`config.mk`:
```
export PLATFORM = asap7
export DESIGN_NAME = mp_avmm_rr_arbiter
export DESIGN_NICKNAME = d
export VERILOG_FILES = /design/src/rtl/mp_arb_pkg.sv /design/src/rtl/mp_avmm_rr_arbiter_pick.sv /design/src/rtl/mp_avmm_rr_arbiter.sv
export SDC_FILE = /design/constraint.sdc
export NUM_CORES = 1
export LEC_CHECK = 0
export BUFFER_PORTS_ARGS = -buffer_cell BUFx3_ASAP7_75t_R
export CAP_MARGIN = 0
export CORE_MARGIN = 1.5
export CORE_UTILIZATION = 52
export CORNER = TC
export CTS_BUF_LIST = BUFx2_ASAP7_75t_R
export DETAILED_ROUTE_END_ITERATION = 8
export HOLD_SLACK_MARGIN = 15.0
export PLACE_DENSITY_LB_ADDON = 0.05
export SLEW_MARGIN = 10
export SYNTH_ARGS = -nofsm -noshare
export SYNTH_HDL_FRONTEND = slang
export SYNTH_SLANG_ARGS = --single-unit
```
`constraint.sdc`:
```
# times in ps, capacitances in fF
create_clock -name clk_clk -period 310 [get_ports clk_clk]
set_input_delay 62 -clock clk_clk [delete_from_list [all_inputs] [get_ports clk_clk]]
set_output_delay 62 -clock clk_clk [all_outputs]
set_load 0.5 [all_outputs]
```
`src/rtl/mp_arb_pkg.sv`:
```
// Shared types and sizing helpers for the multiprocessor Avalon-MM round-robin arbiter.
package mp_arb_pkg;

  typedef enum logic [1:0] {
    IDLE  = 2'd0,
    ISSUE = 2'd1,
    RESP  = 2'd2
  } arb_state_e;

  function automatic int unsigned idx_width(input int unsigned n);
    return (n < 2) ? 1 : $clog2(n);
  endfunction

  // Watchdog must be able to hold TIMEOUT_CYC-1 as its last value before expiry.
  function automatic int unsigned wd_width(input int unsigned t);
    return (t < 2) ? 1 : $clog2(t + 1);
  endfunction

  function automatic int unsigned wrap_inc(input int unsigned idx, input int unsigned n);
    return (idx + 1 >= n) ? 0 : idx + 1;
  endfunction

endpackage

```
`src/rtl/mp_avmm_rr_arbiter_pick.sv`:
```
// Combinational round-robin picker: rotate requests by the pointer, take the lowest set bit, rotate back.
module mp_rr_pick #(
  parameter int unsigned N  = 2,
  parameter int unsigned IW = 1
) (
  input  logic [N-1:0]  req_i,
  input  logic [IW-1:0] ptr_i,
  input  logic [N-1:0]  mask_i,
  output logic          vld_o,
  output logic [IW-1:0] idx_o
);

  logic [N-1:0] eff;
  logic [N-1:0] rot;
  int unsigned  first;
  int unsigned  sum;

  assign eff   = req_i & mask_i;
  assign rot   = N'({eff, eff} >> ptr_i);
  assign vld_o = |eff;

  always_comb begin
    first = 0;
    for (int unsigned j = N; j > 0; j--) begin
      if (rot[j-1]) first = j - 1;
    end
    sum = 32'(ptr_i) + first;
    if (sum >= N) sum = sum - N;
    idx_o = IW'(sum);
  end

endmodule

```
`src/rtl/mp_avmm_rr_arbiter.sv`:
```
// Round-robin arbiter sharing one Avalon-MM slave between NUM_MASTERS masters, with stall watchdog.
// Optional grant locking via ARB_LOCK_EN; without it m_lock is ignored.
module mp_avmm_rr_arbiter
  import mp_arb_pkg::*;
#(
  parameter  int unsigned NUM_MASTERS = 2,
  parameter  int unsigned ADDR_W      = 4,
  parameter  int unsigned DATA_W      = 32,
  parameter  int unsigned TIMEOUT_CYC = 255,
  localparam int unsigned IDX_W       = idx_width(NUM_MASTERS)
) (
  input  logic                          clk_clk,
  input  logic                          reset_reset,
  input  logic [NUM_MASTERS*ADDR_W-1:0] m_address,
  input  logic [NUM_MASTERS-1:0]        m_read,
  input  logic [NUM_MASTERS-1:0]        m_write,
  input  logic [NUM_MASTERS*DATA_W-1:0] m_writedata,
  input  logic [NUM_MASTERS-1:0]        m_lock,
  output logic [DATA_W-1:0]             m_readdata,
  output logic [NUM_MASTERS-1:0]        m_waitrequest,
  output logic [ADDR_W-1:0]             s_address,
  output logic                          s_read,
  output logic                          s_write,
  output logic [DATA_W-1:0]             s_writedata,
  input  logic [DATA_W-1:0]             s_readdata,
  input  logic                          s_waitrequest,
  output logic                          arb_timeout,
  output logic [IDX_W-1:0]              grant_idx
);

  localparam int unsigned     WD_W    = wd_width(TIMEOUT_CYC);
  localparam logic [WD_W-1:0] WD_LAST = WD_W'(TIMEOUT_CYC - 1);

  arb_state_e        state_q, state_d;
  logic [IDX_W-1:0]  ptr_q, ptr_d;
  logic [IDX_W-1:0]  grant_q, grant_d;
  logic [WD_W-1:0]   wd_q, wd_d;
  logic [ADDR_W-1:0] addr_q, addr_d;
  logic [DATA_W-1:0] wdata_q, wdata_d;
  logic [DATA_W-1:0] rdata_q, rdata_d;
  logic              rd_q, rd_d;
  logic              wr_q, wr_d;
  logic              tmo_q, tmo_d;

  logic [NUM_MASTERS-1:0] req;
  logic [NUM_MASTERS-1:0] pick_mask;
  logic [IDX_W-1:0]       pick_ptr;
  logic [IDX_W-1:0]       pick_idx;
  logic                   pick_vld;
  logic [IDX_W-1:0]       grant_next;

  assign req        = m_read | m_write;
  assign grant_next = IDX_W'(wrap_inc(32'(grant_q), NUM_MASTERS));

`ifdef ARB_LOCK_EN
  logic lock_q, lock_d;
  logic lock_exit;

  // The owner is always grant_q while locked; releasing the lock hands priority to owner+1 this same cycle.
  assign lock_exit = lock_q & ~m_lock[grant_q];

  always_comb begin
    pick_ptr  = lock_exit ? grant_next : ptr_q;
    pick_mask = (lock_q && !lock_exit) ? (NUM_MASTERS'(1) << grant_q) : '1;
  end
`else
  logic unused_lock;
  assign unused_lock = ^m_lock;
  assign pick_ptr    = ptr_q;
  assign pick_mask   = '1;
`endif

  mp_rr_pick #(
    .N  (NUM_MASTERS),
    .IW (IDX_W)
  ) u_pick (
    .req_i  (req),
    .ptr_i  (pick_ptr),
    .mask_i (pick_mask),
    .vld_o  (pick_vld),
    .idx_o  (pick_idx)
  );

  always_comb begin
    state_d = state_q;
    ptr_d   = ptr_q;
    grant_d = grant_q;
    wd_d    = wd_q;
    addr_d  = addr_q;
    wdata_d = wdata_q;
    rdata_d = rdata_q;
    rd_d    = rd_q;
    wr_d    = wr_q;
    tmo_d   = 1'b0;
`ifdef ARB_LOCK_EN
    lock_d  = lock_q;
`endif
    unique case (state_q)
      IDLE: begin
`ifdef ARB_LOCK_EN
        if (lock_exit) begin
          lock_d = 1'b0;
          ptr_d  = grant_next;
        end
`endif
        if (pick_vld) begin
          grant_d = pick_idx;
          addr_d  = m_address[pick_idx*ADDR_W +: ADDR_W];
          wdata_d = m_writedata[pick_idx*DATA_W +: DATA_W];
          wr_d    = m_write[pick_idx];
          rd_d    = ~m_write[pick_idx];
          wd_d    = '0;
          state_d = ISSUE;
        end
      end
      ISSUE: begin
        // A completion in the expiry cycle still counts as a completion.
        if (!s_waitrequest) begin
          if (rd_q) rdata_d = s_readdata;
          rd_d    = 1'b0;
          wr_d    = 1'b0;
          state_d = RESP;
        end else if (wd_q == WD_LAST) begin
          rd_d    = 1'b0;
          wr_d    = 1'b0;
          rdata_d = '0;
          tmo_d   = 1'b1;
          state_d = RESP;
        end else begin
          wd_d = wd_q + WD_W'(1);
        end
      end
      RESP: begin
        ptr_d   = grant_next;
        state_d = IDLE;
`ifdef ARB_LOCK_EN
        if (m_lock[grant_q]) begin
          lock_d = 1'b1;
          ptr_d  = ptr_q;
        end else begin
          lock_d = 1'b0;
        end
`endif
      end
      default: state_d = IDLE;
    endcase
  end

  always_ff @(posedge clk_clk) begin
    if (reset_reset) begin
      state_q <= IDLE;
      ptr_q   <= '0;
      grant_q <= '0;
      wd_q    <= '0;
      addr_q  <= '0;
      wdata_q <= '0;
      rdata_q <= '0;
      rd_q    <= 1'b0;
      wr_q    <= 1'b0;
      tmo_q   <= 1'b0;
    end else begin
      state_q <= state_d;
      ptr_q   <= ptr_d;
      grant_q <= grant_d;
      wd_q    <= wd_d;
      addr_q  <= addr_d;
      wdata_q <= wdata_d;
      rdata_q <= rdata_d;
      rd_q    <= rd_d;
      wr_q    <= wr_d;
      tmo_q   <= tmo_d;
    end
  end

`ifdef ARB_LOCK_EN
  always_ff @(posedge clk_clk) begin
    if (reset_reset) lock_q <= 1'b0;
    else             lock_q <= lock_d;
  end
`endif

  always_comb begin
    m_waitrequest = '1;
    if (state_q == RESP) m_waitrequest[grant_q] = 1'b0;
  end

  // Strobes are cut combinationally by reset so an in-flight command drops without waiting for an edge.
  assign s_read      = rd_q & ~reset_reset;
  assign s_write     = wr_q & ~reset_reset;
  assign s_address   = addr_q;
  assign s_writedata = wdata_q;
  assign m_readdata  = rdata_q;
  assign arb_timeout = tmo_q;
  assign grant_idx   = grant_q;

endmodule

```
==> results of run 1 <==
[logic make-up after synthesis]
group / synth area share, %
AND/OR/NAND/NOR: 23.3
flip-flops: 38.0
adder cells (fa/ha/maj): 0.206
buffers and inverters: 12.8
AO/OA/AOI/OAI: 25.4
XOR/XNOR: 0.252
[worst max-delay path, cell delays in order, from the launching register on]
cell and delay, ps:
DFFHQNx2_ASAP7_75t_R 82, INVx2_ASAP7_75t_R 23, OR3x1_ASAP7_75t_R 38, BUFx3_ASAP7_75t_R 21
[final timing paths]
check             slack (ps)           from                to  depth (start not counted)
hold reg to reg           56        wd_q[7]           wd_q[7]                          1
hold / removal            23  s_readdata[4]     m_readdata[4]                          4
setup reg to reg          32        wd_q[3]     m_readdata[9]                          6
setup / recovery          17     state_q[0]  m_waitrequest[1]                          3
[flip-flops by register name, indices dropped and copies added, names as in the netlist, 2 cells and up]
name	count
m_readdata	32
wd_q	8
s_writedata	32
s_address	4
state_q	2
[area by class of cell]
cell class,count,area [um2]
multi-input combinational,273,31.3
tap,80,2.33
fill,668,37.0
inverter,118,5.23
sequential,83,24.2
timing repair buffer,200,17.8
clock inverter,6,0.394
clock buffer,10,0.729
[cells in the final DEF (no fill, tap or decap), drive strengths merged, types with 4 or more instances in the layout]
| cell type | synthesis | routed |
|---|---|---|
| BUF | 33 | 210 |
| INV | 118 | 124 |
| DFFHQN | 83 | 83 |
| NAND2 | 74 | 74 |
| AOI211 | 38 | 38 |
| NOR2 | 38 | 38 |
| OA211 | 37 | 37 |
| OA21 | 33 | 33 |
| OR3 | 9 | 9 |
| AND3 | 7 | 7 |
| OR4 | 6 | 6 |
| AO21 | 6 | 6 |
| AND2 | 5 | 5 |
| OR2 | 4 | 4 |
| AOI21 | 4 | 4 |
[per-layer routing]
layer / up-vias / share of wire, % / global-route usage, % / wire [um]
M7: - / 0 / 0 / 0
M4: 92 / 14 / 5.87 / 195
M3: 288 / 41 / 14.6 / 570
M1: 1974 / - / - / -
M6: 0 / 0 / 0 / 0
M5: 0 / 7.0 / 4.32 / 97
M2: 2343 / 37 / 17.9 / 516
[power groups by stage]
stage	clock network (W)	registers (W)	logic [W]
2_1_floorplan	0	0.000371	0.000110
3_3_place_gp	0	0.000373	0.000179
3_5_place_dp	0	0.000373	0.000180
4_1_cts	0.000149	0.000359	0.000181
5_1_grt	0.000158	0.000361	0.000189
6_report	0.000146	0.000359	0.000179
[metrics by stage]
stage | cell area [um2] | utilization (%) | total power (W) | setup WS, ps | hold slack, ps
final | 82.0 | 68.9 | 0.000684 | 17.4 | 22.9
after global routing | 82.0 | 68.9 | 0.000708 | 3.57 | 15.3
after CTS | 81.8 | 68.8 | 0.000689 | 1.92 | 16.7
after detailed placement | 80.6 | 67.8 | 0.000553 | 41.9 | 57.7
after global placement | 80.6 | 67.8 | 0.000552 | 41.3 | 57.7
after floorplan | 63.7 | - | 0.000480 | 46.0 | 55.4
[timing repair]
action,CTS,global route
hold buffers,1,2
resized for setup,0,1
endpoints found under the setup margin,0,2
endpoints found under the hold margin,1,2
==> results.txt, run 1 <==
----------------------------------------------------
[GRT]
  Number of global-route vias before repair ... 4566
  Total grt overflow ... 0
  Wire length of the first global-routing pass ... ~2.2 mm
  GRT Resource Usage Total ... ~8.5%
  Maximum number of pins on one net before global-route repair ... 43

[Critical path]
  Worst Setup Start Kind ... flop
  Worst Setup End Kind ... output pin
  Setup CP Type ... reg -> out
  Highest net fanout along the worst path ... 7
  Required time of the critical path ... between 200 and 250 ps
  Critical path arrival ... 231 ps

[Logic synthesis]
  Warnings from Yosys ... 1
  Unique masters post-synth ... 30
  Leading cell types by count after synthesis ... INVx1_ASAP7_75t_R, DFFHQNx1_ASAP7_75t_R, NAND2x1_ASAP7_75t_R
  Sequential fraction of the synthesis area ... between 30% and 40%
  Top cells by area in the synthesized netlist ... DFFHQNx1_ASAP7_75t_R, AOI211x1_ASAP7_75t_R, NAND2x1_ASAP7_75t_R
  Top_reg_cell synth ... DFFHQNx1_ASAP7_75t_R
  Number of flip-flops and latches in the synthesized netlist ... 83
  Post-Syn Area ... between 60 and 70 um2
  Synthesized net count ... 620
  Most common cell in the netlist ... INVx1_ASAP7_75t_R
  Synthesized instance count ... 507
  FFs w/ async S/R, synth ... 0%
  Biggest area consumer among synthesized cells ... DFFHQNx1_ASAP7_75t_R
  Synth Area per Inst ... 0.126 um2
  Area share of the largest cell type after synthesis ... between 30% and 40%

[Clock tree]
  Sink Count ... 83
  CTS Buffer Depth ... 2
  CTS Buf Count ... 9
  H-tree levels ... 3
  Clock insertion delay at the later pin of the skew report ... around 67 ps
  Number of setup buffers added after CTS ... 0
  Reg clk slew, reported paths ... 43 ps
  Root buffer cell ... BUFx2_ASAP7_75t_R
  CTS tree ... done

[Power]
  Sw Share ... about 30%
  Clock group share of total power ... about a fifth
  Worst-case vdd ir drop ... approximately 0.0048 V
  Sw power ... around 0.00020 W
  Sequential fraction of design power ... 52.5%
  Reported leakage power ... roughly 76 nW
  Pwr per Cell Area ... between 8000 and 9000 nW/um2
  Internal power ... about 0.00048 W
  Share of power burned in combinational logic ... 26.1%

[Timing]
  Achievable Freq ... ~3.4 GHz
  Endpoints failing hold ... 0
  Transition time of the tightest slew-check pin ... around 120 ps
  Sum of negative setup slack ... 0 ps
  Count of final setup violators ... 0
  Final Max Slew Viols ... 0
  Final cycle utilization of the critical path ... between 90 and 100%
  Setup repair after global routing missed its margin ... false
  Minimum clock period after layout ... 293 ps
  Worst setup skew after layout ... approximately 6.5 ps
  Worst-case headroom to the max-slew limit ... between 60% and 70%

[Finish]
  NumNets Final ... ~800
  Number of inserted diodes ... 0
  Filler-free cell count of the finished design ... between 700 and 800
  Synth-to-layout area growth ... 28.8%
  Share of post-route cells with drive strength above 1 ... around half

[Floorplan]
  Ports placed on the boundary ... approximately 190
  Initial cell density of the core ... 53.5%
  Number of cell rows ... 40
  Overall die area ... a little under 200 um2
  Area of the core ... approximately 120 um2
  Height of the die ... approximately 14 um
  Chip width ... around 14 um

[Routing]
  Average wire per cell in the routed design ... between 1.5 and 2 um
  Total vias in the final route ... approximately 4700
  Starting DRC count in detailed routing ... about 110
  Total detailed-routing wirelength ... ~1.4 mm
  Post-DR vias/cell ... just over 6
  Number of detailed-routing iterations run before antenna repair ... 4
  Remaining antenna violation count after routing ... 0
  # DRC ... 0

[Placed design]
  Count of port buffers added during placement ... 184
  Total half-perimeter wirelength after legalization and detailed placement ... around 1.1 mm
  Routability-driven placement congestion ratio ... ~0.54
  Number of cells in the design after placement ... 751

[Job]
  Max_cap viols ... 0

[Min path]
  Min-Delay Path Class ... in -> reg

[Outcome]
  Status ... completed

----------------------------------------------------
Power figures use the tool's default switching activity.
==> run 2: changes to the inputs <==
--- a/config.mk
+++ b/config.mk
@@ -5,12 +5,14 @@
 export SDC_FILE = /design/constraint.sdc
 export NUM_CORES = 1
 export LEC_CHECK = 0
+export ABC_AREA = 1
 export BUFFER_PORTS_ARGS = -buffer_cell BUFx3_ASAP7_75t_R
 export CAP_MARGIN = 0
 export CORE_MARGIN = 1.5
-export CORE_UTILIZATION = 52
+export CORE_UTILIZATION = 53
 export CORNER = TC
 export CTS_BUF_LIST = BUFx2_ASAP7_75t_R
+export CTS_CLUSTER_SIZE = 40
 export DETAILED_ROUTE_END_ITERATION = 8
 export HOLD_SLACK_MARGIN = 15.0
 export PLACE_DENSITY_LB_ADDON = 0.05
==> run 2 against run 1 <==
  * Core utilization grew 4.7 points
  * Critical endpoint is now m_readdata[11]
  * Final area grew 13%
  * Wire length grew 23%
  * Clock power is essentially flat
  * Sequential cell count is the same
  * Maximum frequency grew 3.5%
  * Largest cell class unchanged
  * Critical path type is now reg -> reg
  * Synthesized area grew 8.9%
  * Synthesized cell count grew 17%
  * Register-to-register slack lost 4 ps
  * First-iteration DRC count grew 6.3%
==> results.txt, run 2 <==
----------------------------------------------------
[Timing]
  Min setup slack post-route ... approximately 27 ps
  Count of final setup violators ... 0
  Transition time of the tightest slew-check pin ... ~130 ps
  Sum of negative setup slack ... 0 ps
  Setup repair after global routing missed its margin ... false
  Worst-case headroom to the max-slew limit ... 60.4%
  Minimum clock period after layout ... 283 ps
  Endpoints failing hold ... 0
  Worst setup skew after layout ... 6.12 ps
  Final Max Slew Viols ... 0
  Achievable Freq ... around 3.5 GHz
  Final cycle utilization of the critical path ... 91.2%

[Critical path]
  Number of cells on the worst reg-to-reg path ... 6
  Worst Setup Start Kind ... flop
  Cell mode on critical path ... INVx1_ASAP7_75t_R
  Worst Setup End Kind ... flop
  Worst flop-to-flop path startpoint ... state_q[1]
  Setup CP Type ... reg -> reg
  CP max stage delay ... 72 ps
  Highest-delay cell along the critical path ... DFFHQNx1_ASAP7_75t_R
  Largest delay contributor family on the critical path ... simple AND/OR/NAND/NOR gates
  Highest net fanout along the worst path ... 35
  Required time of the critical path ... 361 ps
  Critical path arrival ... approximately 330 ps
  Reg-to-reg critical path endpoint ... m_readdata[11]
  Reg2Reg Setup Slack ... around 27 ps
  Worst path bufs/invs ... 3
  Crit-path cells ... INVx1 -> NOR2x1 -> INVx1 -> BUFx3 -> OR4x1 -> AOI21x1

[Logic synthesis]
  Warnings from Yosys ... 1
  Synthesized instance count ... 594
  Area share of the largest cell type after synthesis ... a little over a third
  Top_reg_cell synth ... DFFHQNx1_ASAP7_75t_R
  Top cells by area in the synthesized netlist ... DFFHQNx1_ASAP7_75t_R, OAI21x1_ASAP7_75t_R, AOI21x1_ASAP7_75t_R
  Leading cell types by count after synthesis ... INVx1_ASAP7_75t_R, OAI21x1_ASAP7_75t_R, DFFHQNx1_ASAP7_75t_R
  Post-Syn Area ... around 69 um2
  Sequential fraction of the synthesis area ... about a third
  Synthesized net count ... between 700 and 800
  FFs w/ async S/R, synth ... 0%
  Synth Area per Inst ... approximately 0.12 um2
  Most common cell in the netlist ... INVx1_ASAP7_75t_R
  Biggest area consumer among synthesized cells ... DFFHQNx1_ASAP7_75t_R
  Number of flip-flops and latches in the synthesized netlist ... slightly above 80
  Unique masters post-synth ... 25

[Finish]
  Share of post-route cells with drive strength above 1 ... between 30% and 40%
  NumNets Final ... 960
  Most common library cell in the layout ignoring fill and taps ... BUFx3_ASAP7_75t_R
  Number of inserted diodes ... 0
  Synth-to-layout area growth ... 34.0%
  Most frequent cells in the layout ... BUFx3_ASAP7_75t_R, INVx1_ASAP7_75t_R, OAI21x1_ASAP7_75t_R
  Number of fill cells in the layout ... between 600 and 700

[Floorplan]
  Number of cell rows ... 41
  Height of the die ... between 10 and 15 um
  Chip width ... about 14 um
  Area of the core ... 126 um2
  Ports placed on the boundary ... between 150 and 200
  Overall die area ... around 210 um2
  Initial cell density of the core ... 55.0%

[GRT]
  Total grt overflow ... 0
  Wire length of the first global-routing pass ... approximately 2.7 mm
  GRT Resource Usage Total ... ~9.8%
  Maximum number of pins on one net before global-route repair ... 38
  Number of global-route vias before repair ... 5578

[Placed design]
  Post-place setup slack ... between 30 and 40 ps
  Count of port buffers added during placement ... between 150 and 200
  Routability-driven placement congestion ratio ... around 0.56
  Total half-perimeter wirelength after legalization and detailed placement ... roughly 1.3 mm

[Power]
  Pwr per Cell Area ... ~7800 nW/um2
  Reported leakage power ... ~86 nW
  Power, Total ... 0.000727 W
  Worst-case vdd ir drop ... around 0.0034 V

[Clock tree]
  Root buffer cell ... BUFx2_ASAP7_75t_R
  Sink Count ... 83
  Post-CTS sizing ... 0
  Number of buffers inserted for hold repair after clock tree synthesis ... 61
  H-tree levels ... 3
  CTS Buf Count ... 9
  CTS tree ... done
  CTS Buffer Depth ... 2
  Reg clk slew, reported paths ... about 40 ps
  Number of setup buffers added after CTS ... 0
  Clock insertion delay at the later pin of the skew report ... 68 ps

[Min path]
  End of the worst hold path ... m_readdata[26]
  Min-Delay Path Class ... in -> reg
  Origin of the worst min-delay path ... s_readdata[26]
  Cells on Worst Hold Path ... 4

[Routing]
  Number of detailed-routing iterations run before antenna repair ... 2
  Total detailed-routing wirelength ... 1.69 mm
  Remaining antenna violation count after routing ... 0
  Starting DRC count in detailed routing ... 119
  Average wire per cell in the routed design ... about 1.8 um
  Post-DR vias/cell ... 6.19
  Total vias in the final route ... 5776
  # DRC ... 0

[Outcome]
  Status ... completed

[Job]
  Max_cap viols ... 0

----------------------------------------------------
run 2: area by class of cell:
type | count | area (um2) | share of cell area, %
Sequential cell | 83 | 24.2 | 26.1
Timing Repair Buffer | 278 | 23.7 | 25.5
Clock buffer | 11 | 0.802 | 0.863
Tap cell | 82 | 2.39 | 2.57
Inverter | 135 | 5.96 | 6.42
Multi-Input combinational cell | 340 | 35.6 | 38.3
Clock inverter | 4 | 0.233 | 0.251
run 2: logic make-up after synthesis:
group / after synthesis / share of synthesized area (%)
XOR/XNOR: 1 / 0.231
buffers and inverters: 171 / 13.7
flip-flops: 83 / 34.9
AND/OR/NAND/NOR: 166 / 22.4
AO/OA/AOI/OAI: 173 / 28.8
run 2: tightest hold or removal path: stages:
cell and delay (ps):
BUFx3_ASAP7_75t_R 14, INVx1_ASAP7_75t_R 6, OR4x1_ASAP7_75t_R 16, AOI21x1_ASAP7_75t_R 10
run 2: per-layer routing:
| layer | track usage (%) | part of all wire, % | vias up | wire (um) |
|---|---|---|---|---|
| M4 | 3.89 | 10 | 116 | 173 |
| M7 | 0 | 0 | - | 0 |
| M3 | 18.5 | 46 | 346 | 783 |
| M1 | - | - | 2368 | - |
| M6 | 0 | 0 | 2 | 0 |
| M5 | 5.88 | 8.3 | 2 | 140 |
| M2 | 20.4 | 35 | 2942 | 597 |
run 2: worst max-delay path by stage:
stage / start / endpoint / slack (ps) / cells past startpoint
2_1_floorplan: state_q[1] / m_readdata[18] / 58 / 6
3_3_place_gp: m_write[1] / wd_q[3] / 39 / 9
4_1_cts: state_q[1] / m_readdata[16] / 34 / 6
3_5_place_dp: m_write[1] / wd_q[1] / 37 / 9
5_1_grt: state_q[1] / m_readdata[11] / 18 / 6
6_report: state_q[1] / m_readdata[11] / 27 / 6
run 2: through the flow:
stage	cell area (um2)	hold WS, ps	util (%)	instances
2_1_floorplan	69.3	62.1	-	594
6_report	92.9	20.3	73.6	933
3_5_place_dp	86.6	63.4	68.7	846
5_1_grt	92.9	15.0	73.6	933
3_3_place_gp	86.6	63.0	68.7	846
4_1_cts	92.1	17.0	73.0	922
run 2: report_power, final:
part / total, W / internal [W] / switching (W) / leakage, nW
logic: 0.000232 / 0.000107 / 0.000125 / 66.1
clock network: 0.000144 / 0.0000387 / 0.000105 / 0.955
registers: 0.000351 / 0.000343 / 0.00000775 / 18.5
total: 0.000727 / 0.000489 / 0.000238 / 85.6
==> run 3: changes to the inputs <==
--- a/config.mk
+++ b/config.mk
@@ -16,6 +16,7 @@
 export DETAILED_ROUTE_END_ITERATION = 8
 export HOLD_SLACK_MARGIN = 15.0
 export PLACE_DENSITY_LB_ADDON = 0.05
+export SETUP_SLACK_MARGIN = 30.0
 export SLEW_MARGIN = 10
 export SYNTH_ARGS = -nofsm -noshare
 export SYNTH_HDL_FRONTEND = slang
==> run 3 against run 2 <==
  * Global-route usage stayed put
  * Critical path depth is the same
  * Via count grew 0.52%
  * Non-clock buffer count grew 7
  * Hold slack better by 0.15 ps
  * Combinational power grew 2%
  * Count of clock-buffer cells in the layout is the same
  * Core utilization rose by 0.60 points
==> results.txt, run 3 (same netlist as run 2, synthesis figures left out) <==
----------------------------------------------------
[Clock tree]
  CTS tree ... done
  H-tree levels ... 3
  CTS Buffer Depth ... 2
  Clock insertion delay at the later pin of the skew report ... between 60 and 70 ps
  Sink Count ... between 80 and 90
  Reg clk slew, reported paths ... 39 ps
  CTS Buf Count ... 9
  Root buffer cell ... BUFx2_ASAP7_75t_R

[Critical path]
  Highest net fanout along the worst path ... 35
  Worst flop-to-flop path startpoint ... state_q[1]
  Required time of the critical path ... roughly 360 ps
  Worst Setup Start Kind ... flop
  Reg-to-reg critical path endpoint ... m_readdata[11]
  Setup CP Type ... reg -> reg
  Worst Setup End Kind ... flop
  Number of cells on the worst reg-to-reg path ... 6
  Critical path arrival ... around 320 ps
  Reg2Reg Setup Slack ... 37 ps

[Finish]
  Area of all placed cells without fillers ... 93.6 um2
  Share of post-route cells with drive strength above 1 ... approximately 37%
  Synth-to-layout area growth ... 35.1%
  Share of the core filled with cells ... between 70% and 80%
  NumNets Final ... slightly below 1000
  Number of inserted diodes ... 0
  Most frequent cells in the layout ... BUFx3_ASAP7_75t_R, INVx1_ASAP7_75t_R, OAI21x1_ASAP7_75t_R
  Most common library cell in the layout ignoring fill and taps ... BUFx3_ASAP7_75t_R
  Filler-free cell count of the finished design ... 940
  Number of fill cells in the layout ... 660

[Timing]
  Worst setup skew after layout ... 6.09 ps
  Count of final setup violators ... 0
  Achievable Freq ... between 3 and 4 GHz
  Worst-case headroom to the max-slew limit ... roughly 60%
  Minimum clock period after layout ... 273 ps
  Final Max Slew Viols ... 0
  Final cycle utilization of the critical path ... roughly nine tenths
  Endpoints failing hold ... 0
  Setup repair after global routing missed its margin ... true
  Transition time of the tightest slew-check pin ... ~120 ps
  Sum of negative setup slack ... 0 ps

[Power]
  Worst-case vdd ir drop ... between 0.003 and 0.004 V
  Power, Total ... about 0.00073 W
  Reported leakage power ... between 80 and 90 nW
  Pwr per Cell Area ... ~7800 nW/um2

[Routing]
  Remaining antenna violation count after routing ... 0
  Total detailed-routing wirelength ... ~1.7 mm
  Routed wire length on M4 ... roughly 170 um
  # DRC ... 0
  Total vias in the final route ... slightly below 6000
  Starting DRC count in detailed routing ... between 100 and 150
  Post-DR vias/cell ... 6.18
  Routed M2 length ... roughly 610 um
  M3 wirelength from detailed routing ... just under 800 um
  Number of detailed-routing iterations run before antenna repair ... 2
  Average wire per cell in the routed design ... ~1.8 um

[Placed design]
  Post-placement cell area ... approximately 87 um2
  Total half-perimeter wirelength after legalization and detailed placement ... about 1.3 mm
  Number of cells in the design after placement ... 846
  Routability-driven placement congestion ratio ... between 0.5 and 0.6
  Count of port buffers added during placement ... roughly 180

[GRT]
  Wire length of the first global-routing pass ... 2.66 mm
  Number of global-route vias before repair ... ~5600
  GRT Resource Usage Total ... under 10%
  Maximum number of pins on one net before global-route repair ... 38
  Total grt overflow ... 0

[Floorplan]
  Ports placed on the boundary ... 187
  Area of the core ... between 100 and 150 um2
  Number of cell rows ... between 40 and 50
  Chip width ... 14.4 um
  Overall die area ... roughly 210 um2
  Initial cell density of the core ... between 50% and 60%
  Height of the die ... around 14 um

[Min path]
  Cells on Worst Hold Path ... 4
  Origin of the worst min-delay path ... s_readdata[26]
  Min-Delay Path Class ... in -> reg
  End of the worst hold path ... m_readdata[26]

[Job]
  Max_cap viols ... 0

[Outcome]
  Status ... completed

----------------------------------------------------
## run 3: stage by stage
stage                     setup slack (ps)  hold slack [ps]
after floorplan                       58.0             62.1
after global placement                39.4             63.0
after detailed placement              36.6             63.4
after CTS                             34.4             17.0
after global routing                  28.6             15.0
final                                 36.8             20.5
## run 3: cell type report
type | instances | area (um2) | share of cell area (%)
Tap cell | 82 | 2.39 | 2.55
Inverter | 135 | 5.96 | 6.37
Multi-Input combinational cell | 340 | 35.7 | 38.1
Timing Repair Buffer | 285 | 24.4 | 26.0
Clock buffer | 11 | 0.802 | 0.856
Clock inverter | 4 | 0.233 | 0.249
Sequential cell | 83 | 24.2 | 25.9
## run 3: timing repair
| action | 4_1_cts | 5_1_grt |
|---|---|---|
| setup buffers | 0 | 7 |
| gates resized for setup | 0 | 4 |
| setup endpoints to repair | 0 | 58 |
| hold buffers | 61 | 11 |
| endpoints found under the hold margin | 36 | 11 |
## run 3: power breakdown
group	leakage (nW)	internal, W	switching, W	total, W
logic	67.6	0.000110	0.000126	0.000237
clock network	0.955	0.0000387	0.000105	0.000144
registers	18.5	0.000343	0.00000741	0.000351
## run 3: how the worst max path moves through the flow
stage               startpoint  slack, ps  depth (start not counted)             end
CTS                 state_q[1]         34                          6  m_readdata[16]
detailed placement  m_write[1]         37                          9         wd_q[1]
finish              state_q[1]         37                          6  m_readdata[11]
global route        state_q[1]         29                          6  m_readdata[11]
global placement    m_write[1]         39                          9         wd_q[3]
floorplan           state_q[1]         58                          6  m_readdata[18]
## run 3: layer usage
metal  global-route usage [%]  part of all wire, %
M2                       20.4                   36
M3                       18.5                   46
M4                       3.89                   10
M5                       5.88                  8.1
M6                          0                    0
M7                          0                    0
## run 3: critical path: stages, from the launching register on
cell	delay, ps
DFFHQNx1_ASAP7_75t_R	72
INVx1_ASAP7_75t_R	24
NOR2x2_ASAP7_75t_R	25
INVx1_ASAP7_75t_R	11
BUFx4_ASAP7_75t_R	47
OR4x1_ASAP7_75t_R	51
AOI21x1_ASAP7_75t_R	13
